### src/rtl/nibble_serial_alu_seq.sv
// Nibble-serial WIDTH-bit add/sub: one 4-bit adder, LSB nibble first, carry held in a register.
// Ports: clk, reset (async, active-high), start/op_sub/a/b in; ready, valid, sum, carry_out out.
// Optional macro SERIAL_ALU_FLAGS_EN adds registered zero/negative/overflow outputs.

module adder4 (
  input  logic [3:0] a,
  input  logic [3:0] b,
  input  logic       cin,
  output logic [3:0] sum,
  output logic       cout
);
  assign {cout, sum} = {1'b0, a} + {1'b0, b} + {4'b0, cin};
endmodule

module nibble_serial_alu_seq #(
  parameter int WIDTH = 32
) (
  input  logic             clk,
  input  logic             reset,
  input  logic             start,
  input  logic             op_sub,
  input  logic [WIDTH-1:0] a,
  input  logic [WIDTH-1:0] b,
  output logic             ready,
  output logic             valid,
  output logic [WIDTH-1:0] sum,
`ifdef SERIAL_ALU_FLAGS_EN
  output logic             carry_out,
  output logic             zero,
  output logic             negative,
  output logic             overflow
`else
  output logic             carry_out
`endif
);
  localparam int NIBBLES = WIDTH / 4;
  localparam int CW = (NIBBLES > 1) ? $clog2(NIBBLES) : 1;

  typedef enum logic [1:0] {
    IDLE,
    RUN,
    DONE
  } state_t;

  state_t state_q, state_d;

  logic [WIDTH-1:0] a_reg, b_reg;
  logic             carry_reg;
  logic [CW-1:0]    count;
  logic [3:0]       nib;
  logic             c4;
  logic             last;
  logic [WIDTH+3:0] sum_cat;
  logic [WIDTH-1:0] sum_shift;

  adder4 u_add (
    .a   (a_reg[3:0]),
    .b   (b_reg[3:0]),
    .cin (carry_reg),
    .sum (nib),
    .cout(c4)
  );

  assign last      = (count == CW'(NIBBLES - 1));
  // New nibble enters at the top; after NIBBLES shifts it is in place.
  assign sum_cat   = {nib, sum};
  assign sum_shift = sum_cat[WIDTH+3:4];

  assign ready = (state_q == IDLE);
  assign valid = (state_q == DONE);

  always_ff @(posedge clk or posedge reset) begin
    if (reset) state_q <= IDLE;
    else       state_q <= state_d;
  end

  always_comb begin
    state_d = state_q;
    unique case (state_q)
      IDLE:    if (start) state_d = RUN;
      RUN:     if (last)  state_d = DONE;
      DONE:    state_d = IDLE;
      default: state_d = IDLE;
    endcase
  end

  always_ff @(posedge clk or posedge reset) begin
    if (reset) begin
      a_reg     <= '0;
      b_reg     <= '0;
      carry_reg <= 1'b0;
      count     <= '0;
      sum       <= '0;
      carry_out <= 1'b0;
`ifdef SERIAL_ALU_FLAGS_EN
      zero      <= 1'b0;
      negative  <= 1'b0;
      overflow  <= 1'b0;
`endif
    end else begin
      unique case (state_q)
        IDLE: begin
          if (start) begin
            a_reg     <= a;
            b_reg     <= b ^ {WIDTH{op_sub}};
            carry_reg <= op_sub;
            count     <= '0;
            sum       <= '0;
          end
        end
        RUN: begin
          sum       <= sum_shift;
          a_reg     <= a_reg >> 4;
          b_reg     <= b_reg >> 4;
          carry_reg <= c4;
          count     <= count + CW'(1);
          if (last) begin
            carry_out <= c4;
`ifdef SERIAL_ALU_FLAGS_EN
            // On the last nibble a_reg[3]/b_reg[3] are the operand MSBs.
            zero      <= (sum_shift == '0);
            negative  <= nib[3];
            overflow  <= (a_reg[3] == b_reg[3]) && (nib[3] != a_reg[3]);
`endif
          end
        end
        default: ;
      endcase
    end
  end
endmodule

### config.mk
export PLATFORM = ihp-sg13g2
export DESIGN_NAME = nibble_serial_alu_seq
export DESIGN_NICKNAME = d
export VERILOG_FILES = /design/src/rtl/nibble_serial_alu_seq.sv
export SDC_FILE = /design/constraint.sdc
export NUM_CORES = 1
export LEC_CHECK = 0
export ABC_AREA = 1
export BUFFER_PORTS_ARGS = -buffer_cell sg13g2_buf_2
export CORE_MARGIN = 22
export CORE_UTILIZATION = 25
export DETAILED_ROUTE_END_ITERATION = 12
export SLEW_MARGIN = 0
export SYNTH_ARGS = -nofsm -noshare
export SYNTH_HDL_FRONTEND = slang
export SYNTH_HIERARCHICAL = 1
export SYNTH_SLANG_ARGS = --single-unit
export TNS_END_PERCENT = 5
### constraint.sdc
create_clock -name clk -period 3.2 [get_ports clk]
set_clock_uncertainty 0.05 [all_clocks]
set_input_delay 0.32 -clock clk [delete_from_list [all_inputs] [get_ports clk]]
set_output_delay 0.32 -clock clk [all_outputs]
set_load 0.01 [all_outputs]
Word-level counts from Yosys, hierarchy flattened
Index checks and enable logic that the tools add are counted.
Operators by class
  $add $sub $neg: 3
  eq/ne operators: 5
  muxes and demuxes: 13
  bitwise gates (word level): 1
  reduce and logical (&&, ||, !) cells: 5
Operator list (count)
  $pmux 32 s2: 3
  $mux 32: 3
  $xor 32x32->32: 1
  $pmux 3 s2: 1
  $reduce_and 2->1: 3
  $add 4x4->5: 1
  $add 5x1->5: 1
  $mux 2: 2
  $ne 2x2->1 const B: 2
  $pmux 2 s2: 1
  $add 3x1->3 const B: 1
  $eq 3x3->1 const B: 1
  $mux 3: 1
  $eq 2x1->1 const B: 1
  $eq 2x2->1 const B: 1
  $logic_not 2->1: 1
  $pmux 1 s2: 1
  $reduce_bool 2->1: 1
  $mux 1: 1
Word-level totals
  flip-flop bits (word level): 103
  bits of input ports: 68
  word-level logic and storage cells: 34

Longest topological paths before layout
Gate-level depths: netlist of run 1.
  word-level depth: 3
  gate-level depth with buffers: 10
  mapped depth without buffers: 10

Hierarchy
Netlist of run 1, hierarchy kept.
By module, submodules not included
  nibble_serial_alu_seq: times used 1, cells each 656, area an instance 9823.2 µm², sequential area each 5045.8 µm²
  adder4: times used 1, cells each 24, area an instance 239.5 µm², sequential area each 0.0 µm²

Least setup slack after synthesis of run 1
OpenSTA, ideal clock, no wires.
  kind: input to register
  start point: in start
  end point: reg sum[10]
  setup time: 0.128 ns
  arrival: 0.778 ns
  setup slack: 2.244 ns
  stages: 6
  buffers on the path: 3
  path through: o21ai_1 buf_8 buf_16 buf_8 nand2_1 o21ai_1
On the way
  longest elaborated chain between the ends: 2
RTL lines
  from (decl): RTL line 20  | input logic start,
  $ne 2x2->1 (no line)
  $reduce_and 2->1 (no line)
  to (signal assigned): RTL line 112  | sum <= sum_shift;
  to (decl): RTL line 26  | output logic [WIDTH-1:0] sum,
No other way between the ends.
A chain may end at the register's enable or synchronous reset.

Final worst setup path of run 1
  start point: reg state_q[0]
  end point: reg a_reg[11]
On the way
  longest elaborated chain between the ends: 3
  elaborated cells on any way between the ends: 6
RTL lines
  from (decl): RTL line 45  | state_t state_q, state_d;
  from (signal assigned): RTL line 74  | else state_q <= state_d;
  $eq 2x1->1 / $logic_not 2->1 (equally long branches): RTL line 101  | unique case (state_q)
  $reduce_bool 2->1 (no line) / $ne 2x2->1 (equally long branches)
  $reduce_and 2->1 (no line)
  to (signal assigned): RTL line 113  | a_reg <= a_reg >> 4;
  to (decl): RTL line 47  | logic [WIDTH-1:0] a_reg, b_reg;
Several ways; a longest one is shown, not always the timed one.

==> results of run 1 <==
## worst min-delay path by stage
stage / startpoint / endpoint / slack [ns] / cells after the start
floorplan: b_reg[31] / b_reg[31] / 0.22 / 2
global placement: sum[2] / sum[2] / 0.23 / 2
detailed placement: b_reg[13] / b_reg[13] / 0.23 / 2
CTS: a[28] / a_reg[28] / 0.13 / 3
global route: a[28] / a_reg[28] / 0.12 / 3
finish: a[30] / a_reg[30] / 0.14 / 3
## power by group through the flow
stage	sequential (mW)	combinational (mW)	clock (mW)
global route	2.76	1.76	1.22
CTS	2.72	1.56	1.17
finish	2.71	1.53	1.14
global placement	2.72	1.54	0
floorplan	2.72	1.26	0
detailed placement	2.73	1.56	0
## worst max-delay path, stage by stage, from the launching register on
cell	delay [ns]
dfrbpq_1	0.24
nand2_2	0.11
buf_2	0.16
buf_1	0.19
buf_1	0.15
buf_1	0.13
buf_1	0.16
nand2_1	0.09
nand2_1	0.05
nand2_1	0.05
nand2_1	0.04
## metrics by stage
step	hold slack [ns]	worst slack [ns]
6_report	0.1445	1.672
5_1_grt	0.1242	1.492
4_1_cts	0.1294	1.644
3_5_place_dp	0.2319	1.587
3_3_place_gp	0.2278	1.632
2_1_floorplan	0.2167	0.8504
## kinds of logic after synthesis
logic type,count (synthesis)
XOR/XNOR,38
buffers and inverters,81
AND/OR/NAND/NOR,412
AO/OA/AOI/OAI,46
flip-flops,103
## synthesized netlist by cell type (all sizes together)
cell type and n:
nor2 6, nor2b 17, nand2b 16, xnor2 33, nand4 1, nand2 356
buf 40, dfrbpq 103, nand3 16, a21oi 2, xor2 5, o21ai 44
inv 41
## cell type report
type	instances	area share [%]
timing repair buffer	170	12.27
clock buffer	17	6.473
sequential	103	43.59
clock inverter	9	0.4232
inverter	41	2.053
multi-input combinational	496	35.19
## metal layers
layer / vias up / GRT usage (%)
Metal1: 2445 / -
Metal2: 1819 / 10.07
Metal3: 12 / 7.530
Metal4: 0 / 0
Metal5: - / 0
==> summary.md, run 1 <==
| Metric | Value |
|---|---|
| Max-fanout violation count | 1 |
| WL per Instance | 23.10 um |
| Switch Pwr | approximately 1.5 mW |
| DIE HEIGHT | 244.6 um |
| R2R Path End | a_reg[11] |
| Initial antenna violation count | 0 |
| Relative slew slack | between 80% and 90% |
| CTS max path bufs | 2 |
| Vias | approximately 4300 |
| Max Freq | ~650 MHz |
| P_leak | between 1500 and 2000 nW |
| Critical path startpoint category | flop |
| Internal | a little under 4 mW |
| Fraction of layout cells with a size suffix above 1 | 15.55% |
| Synth Cell Area | ~0.010 mm2 |
| Metal3 WL | between 9000 and 10000 um |
| R2r setup slk | between 1.5 and 2 ns |
| Post-route clock period utilization | ~48% |
| Max Cap Viol | 0 |
| Slew at the pin with the worst max-slew slack | ~0.37 ns |
| Total number of H-tree levels | 4 |
| Critical Path RT | 3.33 ns |
| Vias in the first global route | ~4600 |
| Max Transition Viols Final | 0 |
| Synth unique cells | 21 |
| Die area | approximately 0.060 mm2 |
| Avg Inst Size Synth | 14.80 um2 |
| Ranking of synthesized cells by area | dfrbpq_1, nand2_1, xnor2_1 |
| Starting Density | between 20 and 30% |
| Mapped Nets | 748 |
| Synth Register Bits | slightly above 100 |
| Final min period | about 1.5 ns |
| Worst Path Arrival | 1.66 ns |
| Setup bufs post-CTS | 0 |
| CTS Buf Count | 17 |
| Clock transition at path regs | 0.03 ns |
| Worst-path fanout max | 8 |
| Mapped Cells | 680 |
| Final nets | between 800 and 900 |
| Maximum vdd drop | between 10000 and 15000 uV |
| Total Power | 5.380 mW |
| Final HPWL DP | between 15000 and 20000 um |
| Final setup vio count | 0 |
| Sw Share | between 20% and 30% |
| Commonest non-fill, non-tap cells in the layout | nand2_1, dfrbpq_1, buf_2 |
| N_taps | 0 |
| Failing checks | fanout limit |
| Tot GR Track Use | under 10% |
| Clock Power Share | 21.2% |
| Final ANT Viol Nets | 0 |
| Port Buffer Count | ~100 |
| Total negative slack | 0 ns |
| DRT Wirelength | 19320 um |
| Layout Utilization | 29.42% |
| Cells on worst reg2reg path | 10 |
| Vias/cell | 5.115 |
| Core Area | 0.03934 mm2 |
| Register area share after synthesis | between 50% and 60% |
| Post-cts resize count | 0 |
| CTS tree | done |
| Reg-to-Reg Start | state_q[0] |
| DIE WIDTH | approximately 240 um |
| Fill count | 2680 |
| DRT Metal2 WL | 10020 um |
| RePlAce Congestion | around 0.5 |
| Fraction of synthesized area in multiplexers | 0% |
| Commonest non-fill, non-tap cell in the layout | nand2_1 |
| Total gr overflow | 0 |
| Storage cell area | between 0.005 and 0.006 mm2 |
| Antenna cells | 0 |
| Cell Pwr Density | around 460 mW/mm2 |
| Clk sinks | approximately 100 |
| Design area | around 0.012 mm2 |
| First-pass GRT wire length | a little under 30000 um |
| Critical path origin | state_q[0] |
| Site Rows | 52 |
| XOR/XNOR Fraction of Synth Area | between 5 and 6% |
| Comb pwr share | approximately 28% |
| Metal4 wire len | approximately 60 um |
| Area delta synth->final | 15.04% |
| Post-synth top area share | between 50% and 60% |
| Pre-antenna DRT Iters | 5 |
| Worst-Skew Late Latency | around 0.3 ns |
| Non-Filler Instances | 836 |
| Critical setup path kind | flop to flop |
| Largest family of logic cells by synthesized area | simple AND/OR/NAND/NOR gates |
| Synth warn | 4 |
| Placement Cell Area | ~0.011 mm2 |
| Leading area contributor after synthesis | dfrbpq_1 |
| Fin. Hold Viols | 0 |
| Simple-Gate Fraction of Synth Area | 30.85% |
| Area used by multi-input combinational logic | between 0.004 and 0.005 mm2 |
| Uppermost layer routed | Metal4 |
| Crit. End Element | flop |
| Worst setup path endpoint | a_reg[11] |
| DRT iter0 DRCs | between 100 and 150 |
| Status | complete, but fails checks |
| Area fraction in compound gates after synthesis | approximately 4.1% |
| Sequential Power Share | around 50% |
| Clk Tree Root Cell | buf_8 |
| Hold-fix buffers, CTS | 0 |
| Placed Cells | 810 |
| IO Pins | 103 |
| Hold Path Class | input port to flop |
| Pin count of the biggest net entering global routing | 17 |
| Unrepaired setup endpoints after global routing | false |
| Residual DRC | 0 |
(Power assumes the default switching activity.)
==> run 2: changes to the inputs <==
==> constraint.sdc (replaced) <==
create_clock -name clk -period 1.6 [get_ports clk]
set_clock_uncertainty 0.05 [all_clocks]
set_input_delay 0.16 -clock clk [delete_from_list [all_inputs] [get_ports clk]]
set_output_delay 0.16 -clock clk [all_outputs]
set_load 0.01 [all_outputs]
==> run 2 against run 1 <==
The flow still finishes with violations (fanout limit). Sequential power up 100%. Register-to-register slack lost 1.3 ns. Sequential share of layout area fell by 0.99 points. Total power rose by 100%. Flip-flop and latch count is the same. Clock power grew 100%. First-iteration DRC count decreased by 30%. Via count up 1.5%. Global-route usage is 0.17 points higher. Hold slack got worse by 0.12 ns. Non-clock buffer count is 25 higher. Largest cell class unchanged. Largest power group unchanged. Highest routed layer unchanged.
==> summary.md, run 2 (synthesized netlist as in run 1, its figures left out) <==
| Metric | Value |
|---|---|
| Status | complete, but fails checks (unchanged) |
| Failing checks | fanout limit (unchanged) |
| RePlAce Congestion | 0.5035 (was 0.5058) |
| Core Area | 0.03934 mm2 (unchanged) |
| First-pass GRT wire length | 30560 um (was 29460 um) |
| DIE WIDTH | 244.6 um (unchanged) |
| N_taps | 0 (unchanged) |
| Tot GR Track Use | 4.510% (was 4.336%) |
| CTS tree | done (unchanged) |
| DRT iter0 DRCs | 101 (was 144) |
| Slew at the pin with the worst max-slew slack | 0.2409 ns (was 0.3651 ns) |
| Max-fanout violation count | 1 (unchanged) |
| Max Cap Viol | 0 (unchanged) |
| Worst-path fanout max | 8 (unchanged) |
| Total gr overflow | 0 (unchanged) |
| Commonest non-fill, non-tap cell in the layout | nand2_1 (unchanged) |
| Crit. End Element | output port (was flop) |
| Commonest non-fill, non-tap cells in the layout | nand2_1, buf_2, dfrbpq_1 (was nand2_1, dfrbpq_1, buf_2) |
| Critical path startpoint category | flop (unchanged) |
| Final min period | roughly 1.2 ns |
| Fill count | 2691 (was 2680) |
| Final setup vio count | 0 (unchanged) |
| Pin count of the biggest net entering global routing | 17 (unchanged) |
| Worst-Skew Late Latency | 0.30 ns (about the same) |
| Antenna cells | 0 (unchanged) |
| Residual DRC | 0 (unchanged) |
| WL per Instance | 23.04 um (was 23.10 um) |
| Storage cell area | 0.005046 mm2 (unchanged) |
| Area used by multi-input combinational logic | 0.004073 mm2 (unchanged) |
| Final nets | 922 (was 897) |
| DRT Wirelength | 19840 um (was 19320 um) |
| Max Freq | between 800 and 900 MHz |
| Die area | 0.05984 mm2 (unchanged) |
| Fraction of layout cells with a size suffix above 1 | 16.84% (was 15.55%) |
| IO Pins | 103 (unchanged) |
| Clk Tree Root Cell | buf_8 (unchanged) |
| Worst Path Arrival | 1.03 ns (was 1.66 ns) |
| Final HPWL DP | 16160 um (was 15610 um) |
| Total negative slack | 0 ns (unchanged) |
| Vias/cell | 5.041 (was 5.115) |
| Final ANT Viol Nets | 0 (unchanged) |
| Critical Path RT | 1.39 ns (was 3.33 ns) |
| Total number of H-tree levels | 4 (unchanged) |
| Area delta synth->final | 17.72% (was 15.04%) |
| Cell Pwr Density | 919.5 mW/mm2 (was 464.8 mW/mm2) |
| Fin Hold WS | 0.02886 ns (was 0.1445 ns) |
| DRT Metal2 WL | 10160 um (was 10020 um) |
| Clk sinks | 103 (unchanged) |
| Pre-antenna DRT Iters | 4 (was 5) |
| Starting Density | 25.58% (unchanged) |
| Clock transition at path regs | 0.03 ns (about the same) |
| Initial antenna violation count | 0 (unchanged) |
| Relative slew slack | 90.39% (was 85.44%) |
| Vias in the first global route | 4758 (was 4636) |
| Unrepaired setup endpoints after global routing | false (unchanged) |
| Critical setup path kind | flop to output port (was flop to flop) |
| Metal4 wire len | 121 um (was 60 um) |
| Max Transition Viols Final | 0 (unchanged) |
| CTS Buf Count | 17 (unchanged) |
| Maximum vdd drop | 12890 uV (was 10500 uV) |
| CTS max path bufs | 2 (unchanged) |
| Site Rows | 52 (unchanged) |
| Port Buffer Count | 102 (unchanged) |
| Hold Path Class | input port to flop (unchanged) |
| Post-route clock period utilization | between 70% and 80% |
| Fin. Hold Viols | 0 (unchanged) |
| Metal3 WL | 9553 um (was 9238 um) |
| P_leak | 1772 nW (was 1787 nW) |
| DIE HEIGHT | 244.6 um (unchanged) |
| Vias | 4340 (was 4276) |
-- run 2: area by class of cell --
type	count	area share, %
Clock inverter	9	0.4135
Multi-Input combinational cell	496	34.39
Inverter	41	2.022
Timing Repair Buffer	195	14.26
Sequential cell	103	42.59
Clock buffer	17	6.326
-- run 2: report_power, final --
part / total, mW / switching [mW] / internal [mW]
Clock: 2.29 / 0.772 / 1.51
Sequential: 5.43 / 0.404 / 5.03
Combinational: 3.17 / 1.83 / 1.34
Total: 10.9 / 3.00 / 7.89
-- run 2: what timing repair did --
action | in CTS | in global routing
gates resized for setup | 0 | 0
hold endpoints to repair | 4 | 0
setup endpoints to repair | 0 | 0
setup buffers | 0 | 0
hold buffers | 4 | 0
-- run 2: layer usage --
| metal | global-route usage (%) | share of wire, % |
|---|---|---|
| Metal5 | 0 | 0 |
| Metal2 | 10.44 | 51 |
| Metal3 | 7.853 | 48 |
| Metal4 | 0 | 0.61 |
-- run 2: worst max-delay path, stage by stage, from the launching register on --
cell and delay (ns):
dfrbpq_1 0.21, inv_2 0.05, buf_1 0.13, buf_1 0.16
nor2_1 0.08, buf_2 0.10
-- run 2: final timing paths --
kind,from,endpoint,depth (start not counted),slack [ns]
min in group asynchronous,reset,a_reg[22],2,0.07
max,state_q[1],valid,5,0.36
min reg2reg,b_reg[28],b_reg[28],2,0.24
max in group asynchronous,reset,a_reg[29],4,0.94
max reg2reg,state_q[0],b_reg[7],7,0.39
min,b[29],b_reg[29],3,0.03
-- run 2: per-stage QoR --
| stage | instances | area, um2 | util (%) | setup slack, ns | power [mW] |
|---|---|---|---|---|---|
| after floorplan | 680 | 10060 | - | 0.2811 | 7.952 |
| after global placement | 831 | 10980 | 27.91 | 0.4332 | 8.625 |
| after detailed placement | 831 | 10980 | 27.91 | 0.4006 | 8.705 |
| after CTS | 861 | 11850 | 30.11 | 0.3335 | 11.04 |
| after global routing | 861 | 11850 | 30.11 | 0.2748 | 11.62 |
| final | 861 | 11850 | 30.11 | 0.3559 | 10.89 |
==> run 3: changes to the inputs <==
==> constraint.sdc (replaced) <==
create_clock -name clk -period 1.2 [get_ports clk]
set_clock_uncertainty 0.05 [all_clocks]
set_input_delay 0.12 -clock clk [delete_from_list [all_inputs] [get_ports clk]]
set_output_delay 0.12 -clock clk [all_outputs]
set_load 0.01 [all_outputs]
==> run 3 against run 2 <==
Hold slack worse by 0.0049 ns. Sequential share of layout area down 0.61 points. Wire length down 0.84%. Flip-flop and latch count unchanged. Register-to-register slack worse by 0.29 ns. Global-route usage down 0.054 points. Cell count down 0.12%. The flow still finishes with violations (fanout limit). First-iteration DRC count up 64%. Total power up 35%. Utilization up 0.44 points. Critical endpoint unchanged.
==> summary.md, run 3 (synthesized netlist as in run 1, its figures left out) <==
| Metric | Value |
|---|---|
| Status | complete, but fails checks (unchanged) |
| Failing checks | fanout limit (unchanged) |
| Commonest non-fill, non-tap cells in the layout | nand2_1, buf_2, dfrbpq_1 (unchanged) |
| DRT Wirelength | 19670 um (was 19840 um) |
| Die area | 0.05984 mm2 (unchanged) |
| DIE WIDTH | 244.6 um (unchanged) |
| Total negative slack | 0 ns (unchanged) |
| P_leak | 1775 nW (was 1772 nW) |
| Total number of H-tree levels | 4 (unchanged) |
| Fill count | 2634 (was 2691) |
| Pre-antenna DRT Iters | 4 (unchanged) |
| Worst Path Arrival | 0.96 ns (was 1.03 ns) |
| Core Area | 0.03934 mm2 (unchanged) |
| Initial antenna violation count | 0 (unchanged) |
| Vias/cell | 5.052 (was 5.041) |
| Final HPWL DP | 15680 um (was 16160 um) |
| Clock transition at path regs | 0.03 ns (about the same) |
| Metal3 WL | 9339 um (was 9553 um) |
| Final nets | 921 (was 922) |
| Clk sinks | 103 (unchanged) |
| Crit. End Element | output port (unchanged) |
| Critical Path RT | 1.03 ns (was 1.39 ns) |
| Vias | 4345 (was 4340) |
| Fraction of layout cells with a size suffix above 1 | 18.72% (was 16.84%) |
| Max Transition Viols Final | 0 (unchanged) |
| RePlAce Congestion | 0.5011 (was 0.5035) |
| Fin Hold WS | 0.02393 ns (was 0.02886 ns) |
| Cell Pwr Density | 1220 mW/mm2 (was 919.5 mW/mm2) |
| Vias in the first global route | 4695 (was 4758) |
| Critical setup path kind | flop to output port (unchanged) |
| CTS tree | done (unchanged) |
| DIE HEIGHT | 244.6 um (unchanged) |
| CTS Buf Count | 17 (unchanged) |
| N_taps | 0 (unchanged) |
| Slew at the pin with the worst max-slew slack | 0.2298 ns (was 0.2409 ns) |
| IO Pins | 103 (unchanged) |
| Pin count of the biggest net entering global routing | 17 (unchanged) |
| Area delta synth->final | 19.44% (was 17.72%) |
| Port Buffer Count | 102 (unchanged) |
| Worst-Skew Late Latency | 0.30 ns (about the same) |
| Final ANT Viol Nets | 0 (unchanged) |
| Hold Path Class | input port to flop (unchanged) |
| WL per Instance | 22.87 um (was 23.04 um) |
| Fin. Hold Viols | 0 (unchanged) |
| Area used by multi-input combinational logic | 0.004073 mm2 (unchanged) |
| First-pass GRT wire length | 30300 um (was 30560 um) |
| Site Rows | 52 (unchanged) |
| Clk Tree Root Cell | buf_8 (unchanged) |
| DRT Metal2 WL | 10140 um (was 10160 um) |
| Critical path startpoint category | flop (unchanged) |
| Commonest non-fill, non-tap cell in the layout | nand2_1 (unchanged) |
| Maximum vdd drop | 23480 uV (was 12890 uV) |
| Max-fanout violation count | 1 (unchanged) |
| Tot GR Track Use | 4.457% (was 4.510%) |
| Final setup vio count | 0 (unchanged) |
| Unrepaired setup endpoints after global routing | false (unchanged) |
| Max Freq | 881.3 MHz |
| Post-route clock period utilization | 94.56% |
| Worst-path fanout max | 8 (unchanged) |
| DRT iter0 DRCs | 166 (was 101) |
| Max Cap Viol | 0 (unchanged) |
| CTS max path bufs | 2 (unchanged) |
| Metal4 wire len | 184 um (was 121 um) |
| Starting Density | 25.58% (unchanged) |
| Residual DRC | 0 (unchanged) |
| Relative slew slack | 90.83% (was 90.39%) |
| Storage cell area | 0.005046 mm2 (unchanged) |
| Final min period | roughly 1.1 ns |
| Antenna cells | 0 (unchanged) |
| Total gr overflow | 0 (unchanged) |
[run 3: power by group]
part           switching [mW]  total, mW  internal (mW)
combinational            2.48       4.39           1.91
clock                    1.02       3.04           2.02
sequential              0.524       7.23           6.71
total                    4.02       14.7           10.6
[run 3: through the flow]
stage	worst slack, ns	instance area [um2]	cells	util, %	total power, mW
after floorplan	0.2769	10070	680	-	10.60
after global placement	0.1520	11040	822	28.06	11.60
after detailed placement	0.07806	11050	823	28.08	11.70
after CTS	0.0006503	12000	858	30.49	14.81
after global routing	0.005723	12020	860	30.55	15.60
final	0.06531	12020	860	30.55	14.66
[run 3: timing repair]
action                                  in CTS  in global routing
gates cloned                                 0                  0
hold buffers                                 9                  0
resized for setup                            3                  2
pin swaps                                    0                  1
setup buffers                                0                  1
endpoints found under the hold margin        9                  0
endpoints found under the setup margin       1                  6
[run 3: final timing paths]
check,start,depth (start not counted),slack [ns],end
min,a[21],5,0.02,a_reg[21]
max,state_q[0],4,0.07,valid
min in group asynchronous,reset,2,0.03,a_reg[0]
max reg2reg,state_q[0],7,0.10,b_reg[14]
min reg2reg,sum[3],2,0.24,sum[3]
max in group asynchronous,reset,5,0.61,sum[16]
[run 3: critical path: stages, from the launching register on]
cell and delay, ns:
dfrbpq_1 0.23, buf_2 0.15, buf_2 0.14, nor2_1 0.06, buf_2 0.09
[run 3: cell type report]
class	instances	share of cell area, %
multi-input combinational	496	33.89
timing repair buffer	194	15.46
inverter	41	2.023
sequential	103	41.98
clock buffer	17	6.235
clock inverter	9	0.4076
[run 3: layer usage]
| layer | vias to the layer above | part of all wire [%] | global-route usage [%] |
|---|---|---|---|
| Metal1 | 2493 | - | - |
| Metal2 | 1820 | 52 | 10.40 |
| Metal3 | 30 | 47 | 7.697 |
| Metal4 | 2 | 0.94 | 0 |
| Metal5 | - | 0.025 | 0 |
